`config.mk`:
```
export PLATFORM = ihp-sg13g2
export DESIGN_NAME = parity_fetch_design
export DESIGN_NICKNAME = d
export VERILOG_FILES = /design/src/rtl/parity_fetch_design.sv
export SDC_FILE = /design/constraint.sdc
export NUM_CORES = 1
export LEC_CHECK = 0
export BUFFER_PORTS_ARGS = -buffer_cell sg13g2_buf_2
export CAP_MARGIN = 0
export CORE_AREA = 20 20 83 86
export DETAILED_ROUTE_END_ITERATION = 7
export DIE_AREA = 0 0 103 106
export HOLD_SLACK_MARGIN = 0.06
export SLEW_MARGIN = 40
export SYNTH_ARGS = -nofsm -noshare
export SYNTH_HDL_FRONTEND = slang
export SYNTH_SLANG_ARGS = --single-unit
```
`constraint.sdc`:
```
create_clock -name clk -period 0.8 [get_ports clk]
set_input_delay 0.08 -clock clk [delete_from_list [all_inputs] [get_ports clk]]
set_output_delay 0.08 -clock clk [all_outputs]
set_load 0.02 [all_outputs]
```
`src/rtl/parity_fetch_design.sv`:
```
// Counter -> table fetch -> parity check chain. A 4-bit counter addresses a 16-entry data/parity table.
// Build option ERR_INJECT_EN: entries 5 and 12 store inverted parity so the checker reports a mismatch there.
module parity_fetch_design (
  input  logic       clk,
  input  logic       rst,
  output logic       match,
  output logic [3:0] Q,
  output logic [7:0] s_data,
  output logic       s_parity
);

  localparam int CNT_W   = 4;
  localparam int DATA_W  = 8;
  localparam int ENTRIES = 2 ** CNT_W;
  localparam logic [DATA_W-CNT_W-1:0] DATA_TAG = 4'hA;

  logic [CNT_W-1:0]  q_q, q_d;
  logic [DATA_W-1:0] data_tbl   [ENTRIES];
  logic              parity_tbl [ENTRIES];
  logic [ENTRIES-1:0] err_mask;

`ifdef ERR_INJECT_EN
  assign err_mask = 16'b0001_0000_0010_0000;  // entries 12 and 5
`else
  assign err_mask = '0;
`endif

  always_comb begin
    q_d = q_q + 1'b1;
    if (!rst) q_d = '0;
  end

  always_ff @(posedge clk) begin
    q_q <= q_d;
  end

  // Table contents are fixed: tag nibble over the address, with even parity unless flagged bad.
  always_comb begin
    for (int i = 0; i < ENTRIES; i++) begin
      data_tbl[i]   = {DATA_TAG, i[CNT_W-1:0]};
      parity_tbl[i] = (^data_tbl[i]) ^ err_mask[i];
    end
  end

  assign Q        = q_q;
  assign s_data   = data_tbl[q_q];
  assign s_parity = parity_tbl[q_q];
  assign match    = ~((^s_data) ^ s_parity);

endmodule

```
==> results of run 1 <==
-- through the flow --
stage / setup slack (ns) / hold WS [ns] / instances / setup TNS (ns)
CTS: 0.00283 / 0.115 / 42 / 0
finish: 0.0308 / 0.118 / 41 / 0
floorplan: 0.0979 / 0.167 / 33 / 0
global placement: 0.0518 / 0.254 / 34 / 0
detailed placement: 0.0655 / 0.261 / 34 / 0
global route: -0.0408 / 0.109 / 41 / -0.0408
-- cells in the final DEF, fill, tap and decap left out --
cell       n
xor2_1     1
xnor2_1    4
tielo      2
dfrbpq_2   4
nor2b_1    1
nand2_1    1
buf_1      4
tiehi      7
and2_1     3
nand3_1    1
buf_2     13
-- where the power goes --
group          switching (mW)  internal, mW
Sequential            0.00624         0.289
Clock                  0.0494        0.0731
Combinational          0.0606        0.0398
Total                   0.116         0.402
-- cells in the mapped netlist, drive strengths merged --
master	n
xor2	1
buf	9
nor2b	1
nand2	1
tiehi	1
dfrbpq	4
tielo	1
nand3	1
xnor2	4
and2	3
-- timing repair --
action                     CTS  global route
setup endpoints to repair    1             2
setup buffers                5             0
cloned                       0             0
resized for setup            3             1
pin swaps                    2             0
-- cells by family after synthesis --
kind of cell              Yosys count
xor gates and xnor gates            5
buffers and inverters               9
DFF                                 4
other                               2
and+or+nand+nor                     6
-- path summary, 6_finish.rpt --
check | depth (start not counted) | end | slack (ns) | startpoint
max | 3 | s_parity | 0.03 | Q[0]
max reg2reg | 4 | Q[3] | 0.09 | Q[0]
min reg2reg | 2 | Q[3] | 0.37 | Q[3]
min | 2 | Q[0] | 0.12 | rst
-- per-layer routing --
layer   track usage  routed length (um)
Metal2       0.0322                 542
Metal4            0                   0
Metal3       0.0260                 429
Metal5            0                   0
-- cell type report --
class                   instances  area [sq um]  area share
clock buffers                   3          27.2      0.0503
multi-input cells              11           125       0.232
flip-flops and latches          4           203       0.376
tie cells                       9          65.3       0.121
repair buffers                 14           120       0.221
-- critical path: cells and delay by family, from the launching register on --
family    cells  cell delay [ns]
buf+inv       1             0.12
xor+xnor      2             0.25
flops         1             0.19
==> impl_metrics.xml, run 1 <==
<?xml version="1.0" encoding="UTF-8"?>
<metrics>
  <group name="sta">
    <metric name="final_max_slew_viol_count" unit="">0</metric>
    <metric name="final_min_period_over_clock_period" unit="">0.961</metric>
    <metric name="max_fanout_violation_count" unit="">0</metric>
    <metric name="max_clock_freq" unit="GHz">1.30</metric>
    <metric name="finalSetupViolations" unit="">0</metric>
    <metric name="rsz_0062_raised_after_global_routing" unit="">true</metric>
    <metric name="clock-skew-final" unit="ns">0.00293</metric>
    <metric name="worst_slew_pin_slew" unit="ns">0.111</metric>
    <metric name="slew_headroom" unit="">0.956</metric>
    <metric name="period_needed" unit="ns">0.769</metric>
    <metric name="finalHoldViolations" unit="">0</metric>
  </group>
  <group name="clock_network">
    <metric name="worstSkewPairLatency" unit="ns">0.14</metric>
    <metric name="clock_tree.buffer_depth" unit="">2</metric>
    <metric name="root_buffer" unit="">buf_2</metric>
    <metric name="clk_pin_slew" unit="ns">0.03</metric>
    <metric name="cts_hold_fix_bufs" unit="">0</metric>
    <metric name="number_of_buffers_inserted_during_clock_tree_synthesis" unit="">3</metric>
    <metric name="htreeDepth" unit="">1</metric>
    <metric name="clock_tree_from_tritoncts" unit="">built</metric>
    <metric name="clock_sinks" unit="">4</metric>
  </group>
  <group name="placed_design">
    <metric name="buffer_ports.inserted" unit="">10</metric>
    <metric name="post_dp_area" unit="sq um">477</metric>
    <metric name="gp_routability_congestion" unit="">0.477</metric>
    <metric name="place.detailed.hpwl" unit="um">790</metric>
  </group>
  <group name="synth">
    <metric name="yosys.area_share.xor_xnor" unit="">0.181</metric>
    <metric name="ys_seq_area_frac" unit="">0.489</metric>
    <metric name="ys.warnings.count" unit="">1</metric>
    <metric name="synth.mux.area_fraction" unit="">0</metric>
    <metric name="cell_count_after_synthesis" unit="">26</metric>
    <metric name="syn_area_per_cell" unit="sq um">15.4</metric>
    <metric name="synth_simple_gate_area_frac" unit="">0.131</metric>
    <metric name="synth_seq_cells" unit="">4</metric>
    <metric name="post-synth-top-area-cell" unit="">dfrbpq_1</metric>
    <metric name="synth_comb_area_leader" unit="">XOR/XNOR gates</metric>
    <metric name="synth-compound-area-share" unit="">0</metric>
    <metric name="mappedNetlistArea" unit="sq um">401</metric>
    <metric name="netlist_top_cells_area" unit="">dfrbpq_1 (49%), buf_1 (16%), xnor2_1 (14%), and2_1 (6.8%), xor2_1 (3.6%)</metric>
    <metric name="post_synth_num_cell_types" unit="">10</metric>
    <metric name="yosysTopAreaCellShare" unit="">0.489</metric>
  </group>
  <group name="layout">
    <metric name="design_area" unit="sq um">541</metric>
    <metric name="post_route_cells_drive_above_1_share" unit="">0.415</metric>
    <metric name="fillCellCount" unit="">289</metric>
    <metric name="final_net_count" unit="">45</metric>
    <metric name="largest_register_ff_count" unit="">4</metric>
    <metric name="finalCoreUtilization" unit="">0.143</metric>
    <metric name="syn_to_final_growth" unit="%">34.8</metric>
    <metric name="num_antenna_cells" unit="">0</metric>
  </group>
  <group name="route">
    <metric name="via_count" unit="">160</metric>
    <metric name="drt_pass1_iterations" unit="">3</metric>
    <metric name="viasPerCell" unit="">3.90</metric>
    <metric name="drtIter0Drc" unit="">8</metric>
    <metric name="post_drt_antenna_nets" unit="">0</metric>
    <metric name="avgRoutedWirePerCell" unit="um">23.7</metric>
    <metric name="drt-total-wl" unit="um">971</metric>
    <metric name="drc" unit="">0</metric>
  </group>
  <group name="critical_path">
    <metric name="critical_path_arrival" unit="ns">0.69</metric>
    <metric name="crit_path_cell_trace" unit="">xor2_1 -&gt; xnor2_1 -&gt; buf_2</metric>
    <metric name="worstSetupPathType" unit="">flop to output port</metric>
    <metric name="setup.worst_path.start_class" unit="">flop</metric>
    <metric name="end_kind" unit="">output port</metric>
    <metric name="critical-path-max-stage-delay" unit="ns">0.19</metric>
    <metric name="worst-path-max-fanout" unit="">2</metric>
    <metric name="critPathSlowestCell" unit="">dfrbpq_2</metric>
    <metric name="cp_data_required_time" unit="ns">0.72</metric>
  </group>
  <group name="pwr">
    <metric name="irDropWorstVdd" unit="mV">7.39</metric>
    <metric name="post-layout-total-power" unit="uW">518</metric>
    <metric name="cellLeakagePower" unit="nW">202</metric>
    <metric name="power_per_cell_area" unit="nW/um^2">958</metric>
  </group>
  <group name="floorplan">
    <metric name="floorplan.die_area" unit="sq um">10900</metric>
    <metric name="io_pins" unit="">16</metric>
    <metric name="die_w" unit="um">103</metric>
    <metric name="n_tap_cell" unit="">0</metric>
    <metric name="chipHeight" unit="um">106</metric>
    <metric name="placementRows" unit="">16</metric>
    <metric name="initial_utilization" unit="">0.106</metric>
    <metric name="placeableCoreArea" unit="sq um">3770</metric>
  </group>
  <group name="global_route">
    <metric name="gr_usage_total" unit="">0.0144</metric>
    <metric name="congestion_overflow_gr" unit="">0</metric>
    <metric name="global_route_wire_length_before_repair" unit="um">1450</metric>
    <metric name="grt_start_max_net_pins" unit="">6</metric>
    <metric name="initial_antenna_violation_count" unit="">0</metric>
    <metric name="vias_in_the_first_global_route" unit="">185</metric>
  </group>
  <group name="run_status">
    <metric name="status" unit="">finished, final reports clean</metric>
  </group>
  <group name="hold_path">
    <metric name="holdCritPathClass" unit="">primary input to flop</metric>
  </group>
  <group name="flow_run">
    <metric name="max_cap_violations" unit="">0</metric>
  </group>
</metrics>
No activity file was read; power rests on OpenSTA's default activity.
==> run 2, diff against run 1 <==
==> constraint.sdc (replaced) <==
create_clock -name clk -period 0.8 [get_ports clk]
set_input_delay 0.12 -clock clk [delete_from_list [all_inputs] [get_ports clk]]
set_output_delay 0.12 -clock clk [all_outputs]
set_load 0.02 [all_outputs]
==> run 2 against run 1 <==
  * The run now ends with setup timing unresolved
  * Worst hold slack improved by 0.037 ns
  * Clock power increased by 3%
  * Power increased by 0.86%
  * Routed wire length increased by 8.3%
  * Register-to-register slack got worse by 0.03 ns
  * Core utilization increased by 0.38 points
  * Cell area increased by 2.7%
  * Critical path type unchanged
  * Largest cell class unchanged
==> impl_metrics.xml, run 2 (synthesis gave the netlist of run 1 again) <==
<?xml version="1.0" encoding="UTF-8"?>
<metrics>
  <group name="layout">
    <metric name="top_library_cells_by_usage_in_the_layout_fill_and_taps_aside" unit="">buf_2 (13), tiehi (7), buf_1 (6), dfrbpq_2 (4), xnor2_1 (4)</metric>
    <metric name="layout_commonest_cell" unit="">buf_2</metric>
    <metric name="largest_register_ff_count" unit="">4</metric>
    <metric name="fillCellCount" unit="">295</metric>
    <metric name="layout.area.seq" unit="sq um">203</metric>
    <metric name="layoutNonFillerInstCount" unit="">43</metric>
    <metric name="num_antenna_cells" unit="">0</metric>
    <metric name="final_net_count" unit="">47</metric>
    <metric name="multiInputGateArea" unit="sq um">125</metric>
    <metric name="syn_to_final_growth" unit="%">38.5</metric>
    <metric name="post_route_cells_drive_above_1_share" unit="">0.395</metric>
  </group>
  <group name="route">
    <metric name="via_count" unit="">167</metric>
    <metric name="drt-total-wl" unit="um">1050</metric>
    <metric name="viasPerCell" unit="">3.88</metric>
    <metric name="drt_pass1_iterations" unit="">2</metric>
    <metric name="avgRoutedWirePerCell" unit="um">24.5</metric>
    <metric name="drtIter0Drc" unit="">4</metric>
    <metric name="post_drt_antenna_nets" unit="">0</metric>
    <metric name="drc" unit="">0</metric>
  </group>
  <group name="placed_design">
    <metric name="pre_cts_ws" unit="ns">0.0776</metric>
    <metric name="buffer_ports.inserted" unit="">10</metric>
    <metric name="gp_routability_congestion" unit="">0.477</metric>
    <metric name="place.detailed.hpwl" unit="um">816</metric>
    <metric name="placedCellCount" unit="">36</metric>
  </group>
  <group name="critical_path">
    <metric name="setup.worst_path.start_class" unit="">flop</metric>
    <metric name="crit_path_cell_trace" unit="">xor2_1 -&gt; xnor2_1 -&gt; buf_2</metric>
    <metric name="r2r.worst_path.cells" unit="">4</metric>
    <metric name="reg2reg_slack" unit="ns">0.06</metric>
    <metric name="setup.worst_path.start" unit="">Q[1]</metric>
    <metric name="worst-path-max-fanout" unit="">2</metric>
    <metric name="cp_data_required_time" unit="ns">0.68</metric>
    <metric name="cp.depth" unit="">3</metric>
    <metric name="timing.critical_path.max_delay_family" unit="">XOR/XNOR gates</metric>
    <metric name="end_kind" unit="">output port</metric>
    <metric name="critical_path_arrival" unit="ns">0.69</metric>
    <metric name="worst_r2r_endpoint" unit="">Q[3]</metric>
    <metric name="critical-path-max-stage-delay" unit="ns">0.19</metric>
    <metric name="worstSetupPathType" unit="">flop to output port</metric>
    <metric name="worst_setup_ep" unit="">s_parity</metric>
    <metric name="critPathSlowestCell" unit="">dfrbpq_2</metric>
    <metric name="cp_num_buf_inv" unit="">1</metric>
    <metric name="r2r_start" unit="">Q[2]</metric>
  </group>
  <group name="clock_network">
    <metric name="clk_pin_slew" unit="ns">0.03</metric>
    <metric name="clock_tree_from_tritoncts" unit="">built</metric>
    <metric name="clock_tree.buffer_depth" unit="">2</metric>
    <metric name="clock_sinks" unit="">4</metric>
    <metric name="number_of_buffers_inserted_during_clock_tree_synthesis" unit="">3</metric>
    <metric name="root_buffer" unit="">buf_2</metric>
    <metric name="htreeDepth" unit="">1</metric>
    <metric name="worstSkewPairLatency" unit="ns">0.14</metric>
  </group>
  <group name="pwr">
    <metric name="cellLeakagePower" unit="nW">200</metric>
    <metric name="sw_frac_of_total" unit="">0.231</metric>
    <metric name="clock_power_share" unit="">0.242</metric>
    <metric name="power.combinational.fraction" unit="">0.196</metric>
    <metric name="internal_power" unit="uW">402</metric>
    <metric name="seq_power_share" unit="">0.562</metric>
    <metric name="power.net_switching" unit="uW">121</metric>
    <metric name="power_per_cell_area" unit="nW/um^2">941</metric>
    <metric name="irDropWorstVdd" unit="mV">2.00</metric>
  </group>
  <group name="global_route">
    <metric name="global_route_wire_length_before_repair" unit="um">1450</metric>
    <metric name="congestion_overflow_gr" unit="">0</metric>
    <metric name="gr_usage_total" unit="">0.0148</metric>
    <metric name="initial_antenna_violation_count" unit="">0</metric>
    <metric name="grt_start_max_net_pins" unit="">5</metric>
    <metric name="vias_in_the_first_global_route" unit="">192</metric>
  </group>
  <group name="run_status">
    <metric name="violated_checks" unit="">setup timing</metric>
    <metric name="status" unit="">complete, but fails checks</metric>
  </group>
  <group name="sta">
    <metric name="slew_headroom" unit="">0.958</metric>
    <metric name="rsz_0062_raised_after_global_routing" unit="">true</metric>
    <metric name="fin_hold_ws" unit="ns">0.154</metric>
    <metric name="max_clock_freq" unit="GHz">1.23</metric>
    <metric name="finalHoldViolations" unit="">0</metric>
    <metric name="worst_slew_pin_slew" unit="ns">0.105</metric>
    <metric name="layout_setup_ws" unit="ns">-0.0140</metric>
    <metric name="clock-skew-final" unit="ns">0.00201</metric>
    <metric name="period_needed" unit="ns">0.814</metric>
    <metric name="finalSetupViolations" unit="">1</metric>
    <metric name="setup_tns" unit="ns">-0.0140</metric>
    <metric name="final_min_period_over_clock_period" unit="">1.02</metric>
    <metric name="max_fanout_violation_count" unit="">0</metric>
    <metric name="final_max_slew_viol_count" unit="">0</metric>
  </group>
  <group name="floorplan">
    <metric name="n_tap_cell" unit="">0</metric>
    <metric name="die_w" unit="um">103</metric>
    <metric name="floorplan.die_area" unit="sq um">10900</metric>
    <metric name="chipHeight" unit="um">106</metric>
    <metric name="initial_utilization" unit="">0.106</metric>
    <metric name="placeableCoreArea" unit="sq um">3770</metric>
    <metric name="placementRows" unit="">16</metric>
    <metric name="io_pins" unit="">16</metric>
  </group>
  <group name="flow_run">
    <metric name="max_cap_violations" unit="">0</metric>
  </group>
  <group name="hold_path">
    <metric name="holdCritPathClass" unit="">primary input to flop</metric>
  </group>
</metrics>
[run 2: cell types whose count changed in the layout (fill, tap and decap cells not counted)]
| cell | before | now |
|---|---|---|
| buf_1 | 4 | 6 |
[run 2: final cells by class]
type / count / area share
Multi-Input combinational cell: 11 / 0.225
Timing Repair Buffer: 16 / 0.242
Sequential cell: 4 / 0.366
Tie cell: 9 / 0.118
Clock buffer: 3 / 0.0490
[run 2: per-layer routing]
layer / GRT usage / wire [um] / up-vias
Metal1: - / - / 98
Metal2: 0.0395 / 628 / 67
Metal3: 0.0224 / 421 / 2
Metal4: 0 / 2 / 0
Metal5: 0 / 0 / -
[run 2: worst min-delay path by stage]
stage,start,end,slack (ns),cells after the start
final,rst,Q[3],0.15,2
after detailed placement,Q[0],Q[0],0.28,1
after CTS,rst,Q[1],0.16,2
after global routing,rst,Q[1],0.15,2
after floorplan,rst,Q[1],0.21,1
after global placement,Q[0],Q[0],0.27,1
[run 2: what timing repair did]
item / 4_1_cts / 5_1_grt
setup buffers: 4 / 2
setup endpoints to repair: 1 / 2
hold buffers: 0 / 0
hold endpoints to repair: 0 / 0
pin swaps: 3 / 2
gates resized for setup: 4 / 0
[run 2: per-stage QoR]
stage	cell area (sq um)	util	total power, mW
floorplan	452	-	0.357
global placement	492	0.130	0.387
detailed placement	492	0.130	0.389
CTS	555	0.147	0.521
global route	555	0.147	0.551
finish	555	0.147	0.523
[run 2: power by group through the flow]
stage	clock network, mW	registers, mW	logic [mW]
floorplan	0	0.303	0.0547
global placement	0	0.296	0.0914
detailed placement	0	0.297	0.0919
CTS	0.125	0.294	0.102
global route	0.141	0.294	0.116
finish	0.127	0.294	0.102
[run 2: worst reg2reg max path, stage by stage (launching register included)]
cell and delay [ns]:
dfrbpq_2 0.19, buf_1 0.12, nand3_1 0.12, xnor2_1 0.10
and2_1 0.10
==> run 3, diff against run 2 <==
==> constraint.sdc (replaced) <==
create_clock -name clk -period 0.8 [get_ports clk]
set_input_delay 0.16 -clock clk [delete_from_list [all_inputs] [get_ports clk]]
set_output_delay 0.16 -clock clk [all_outputs]
set_load 0.02 [all_outputs]
==> run 3 against run 2 <==
  * The flow still finishes with violations (setup timing)
  * Clock power is 6% lower
  * First-iteration DRC count is 75% higher
  * Power down 0.22%
  * Sequential power about the same
  * Critical endpoint unchanged
  * Largest cell class unchanged
  * Largest power group unchanged
==> impl_metrics.xml, run 3 (synthesis gave the netlist of run 1 again) <==
<?xml version="1.0" encoding="UTF-8"?>
<metrics>
  <group name="layout">
    <metric name="largest_register_ff_count" unit="">4</metric>
    <metric name="post_route_cells_drive_above_1_share" unit="">0.364</metric>
    <metric name="syn_to_final_growth" unit="%">39.8</metric>
    <metric name="finalCoreUtilization" unit="">0.149</metric>
    <metric name="num_antenna_cells" unit="">0</metric>
    <metric name="top_library_cells_by_usage_in_the_layout_fill_and_taps_aside" unit="">buf_2 (14), tiehi (7), buf_1 (6), xnor2_1 (4), and2_1 (3)</metric>
    <metric name="layoutNonFillerInstCount" unit="">44</metric>
    <metric name="layout_commonest_cell" unit="">buf_2</metric>
    <metric name="final_net_count" unit="">48</metric>
    <metric name="design_area" unit="sq um">561</metric>
  </group>
  <group name="route">
    <metric name="avgRoutedWirePerCell" unit="um">22.5</metric>
    <metric name="via_count" unit="">162</metric>
    <metric name="drc" unit="">0</metric>
    <metric name="drt-total-wl" unit="um">989</metric>
    <metric name="post_drt_antenna_nets" unit="">0</metric>
    <metric name="drtIter0Drc" unit="">7</metric>
    <metric name="viasPerCell" unit="">3.68</metric>
    <metric name="drt_pass1_iterations" unit="">2</metric>
  </group>
  <group name="sta">
    <metric name="final_max_slew_viol_count" unit="">0</metric>
    <metric name="slew_headroom" unit="">0.955</metric>
    <metric name="worst_slew_pin_slew" unit="ns">0.112</metric>
    <metric name="max_clock_freq" unit="GHz">1.18</metric>
    <metric name="layout_setup_ws" unit="ns">-0.0482</metric>
    <metric name="period_needed" unit="ns">0.848</metric>
    <metric name="finalSetupViolations" unit="">1</metric>
    <metric name="final_min_period_over_clock_period" unit="">1.06</metric>
    <metric name="max_fanout_violation_count" unit="">0</metric>
    <metric name="rsz_0062_raised_after_global_routing" unit="">true</metric>
    <metric name="finalHoldViolations" unit="">0</metric>
    <metric name="setup_tns" unit="ns">-0.0482</metric>
    <metric name="clock-skew-final" unit="ns">0.000202</metric>
  </group>
  <group name="global_route">
    <metric name="initial_antenna_violation_count" unit="">0</metric>
    <metric name="grt_busiest_layer" unit="">Metal2</metric>
    <metric name="gr_usage_total" unit="">0.0137</metric>
    <metric name="congestion_overflow_gr" unit="">0</metric>
    <metric name="use_metal2" unit="">0.0317</metric>
    <metric name="grt_start_max_net_pins" unit="">6</metric>
    <metric name="globalRoutemetal3Util" unit="">0.0240</metric>
    <metric name="fraction_of_metal4_tracks_used_by_global_routing" unit="">0</metric>
    <metric name="global_route_wire_length_before_repair" unit="um">1350</metric>
    <metric name="vias_in_the_first_global_route" unit="">175</metric>
  </group>
  <group name="pwr">
    <metric name="cellLeakagePower" unit="nW">201</metric>
    <metric name="sw_frac_of_total" unit="">0.220</metric>
    <metric name="irDropWorstVdd" unit="mV">2.62</metric>
    <metric name="clock_power_share" unit="">0.227</metric>
    <metric name="power_per_cell_area" unit="nW/um^2">930</metric>
    <metric name="seq_power_share" unit="">0.560</metric>
    <metric name="power.net_switching" unit="uW">115</metric>
    <metric name="internal_power" unit="uW">406</metric>
    <metric name="power.combinational.fraction" unit="">0.213</metric>
  </group>
  <group name="placed_design">
    <metric name="post_dp_area" unit="sq um">499</metric>
    <metric name="gp_routability_congestion" unit="">0.476</metric>
    <metric name="pre_cts_ws" unit="ns">0.0690</metric>
    <metric name="buffer_ports.inserted" unit="">10</metric>
    <metric name="placedCellCount" unit="">37</metric>
  </group>
  <group name="critical_path">
    <metric name="cp_data_required_time" unit="ns">0.64</metric>
    <metric name="worst-path-max-fanout" unit="">2</metric>
    <metric name="worstSetupPathType" unit="">flop to output port</metric>
    <metric name="r2r.worst_path.cells" unit="">6</metric>
    <metric name="end_kind" unit="">output port</metric>
    <metric name="setup.worst_path.start_class" unit="">flop</metric>
    <metric name="critical_path_arrival" unit="ns">0.69</metric>
  </group>
  <group name="clock_network">
    <metric name="clock_tree.buffer_depth" unit="">2</metric>
    <metric name="clk_pin_slew" unit="ns">0.03</metric>
    <metric name="clock_tree_from_tritoncts" unit="">built</metric>
    <metric name="root_buffer" unit="">buf_2</metric>
    <metric name="cts_hold_fix_bufs" unit="">0</metric>
    <metric name="number_of_buffers_inserted_during_clock_tree_synthesis" unit="">3</metric>
    <metric name="htreeDepth" unit="">1</metric>
    <metric name="clock_sinks" unit="">4</metric>
    <metric name="worstSkewPairLatency" unit="ns">0.13</metric>
  </group>
  <group name="floorplan">
    <metric name="placementRows" unit="">16</metric>
    <metric name="n_tap_cell" unit="">0</metric>
    <metric name="io_pins" unit="">16</metric>
    <metric name="placeableCoreArea" unit="sq um">3770</metric>
    <metric name="floorplan.die_area" unit="sq um">10900</metric>
    <metric name="initial_utilization" unit="">0.106</metric>
    <metric name="die_w" unit="um">103</metric>
    <metric name="chipHeight" unit="um">106</metric>
  </group>
  <group name="run_status">
    <metric name="status" unit="">complete, but fails checks</metric>
    <metric name="violated_checks" unit="">setup timing</metric>
  </group>
  <group name="hold_path">
    <metric name="holdCritPathClass" unit="">primary input to flop</metric>
    <metric name="worstHoldPathCells" unit="">2</metric>
  </group>
  <group name="flow_run">
    <metric name="max_cap_violations" unit="">0</metric>
  </group>
</metrics>
run 3: changes by cell type in the layout (fill, tap and decap cells not counted):
| cell | before | now |
|---|---|---|
| buf_2 | 13 | 14 |
| dfrbpq_1 | 0 | 2 |
| dfrbpq_2 | 4 | 2 |
run 3: critical path, cell delays in order (launching register included):
cell	delay [ns]
dfrbpq_1	0.18
xor2_1	0.14
xnor2_1	0.11
buf_2	0.12
run 3: power by group through the flow:
stage / Sequential (mW) / Combinational, mW / Clock [mW]
after floorplan: 0.303 / 0.0547 / 0
after global placement: 0.293 / 0.0959 / 0
after detailed placement: 0.293 / 0.0965 / 0
after CTS: 0.292 / 0.113 / 0.123
after global routing: 0.293 / 0.124 / 0.133
final: 0.292 / 0.111 / 0.119
run 3: cell type report:
type | instances | area, sq um
Tie cell | 9 | 65.3
Fill cell | 293 | 3210
Timing Repair Buffer | 17 | 143
Sequential cell | 4 | 200
Clock buffer | 3 | 27.2
Multi-Input combinational cell | 11 | 125
run 3: stage by stage:
stage,hold slack [ns],power (mW)
floorplan,0.247,0.357
global placement,0.333,0.389
detailed placement,0.336,0.390
CTS,0.192,0.529
global route,0.194,0.550
finish,0.202,0.522
run 3: layer usage:
metal | routed length [um] | part of all wire | vias up
Metal1 | - | - | 100
Metal2 | 578 | 0.58 | 60
Metal3 | 407 | 0.41 | 2
Metal4 | 3 | 0.0030 | 0
Metal5 | 0 | 0 | -
run 3: what timing repair did:
item	4_1_cts	5_1_grt
endpoints found under the setup margin	1	2
gates cloned	0	0
setup buffers	5	0
gates resized for setup	2	1
pin swaps	2	1
run 3: final timing paths:
kind	from	to	slack (ns)
worst max-delay path	Q[0]	s_parity	-0.05
worst min-delay path	rst	Q[1]	0.20
worst max register to register	Q[0]	Q[1]	0
worst min register to register	Q[0]	Q[0]	0.39
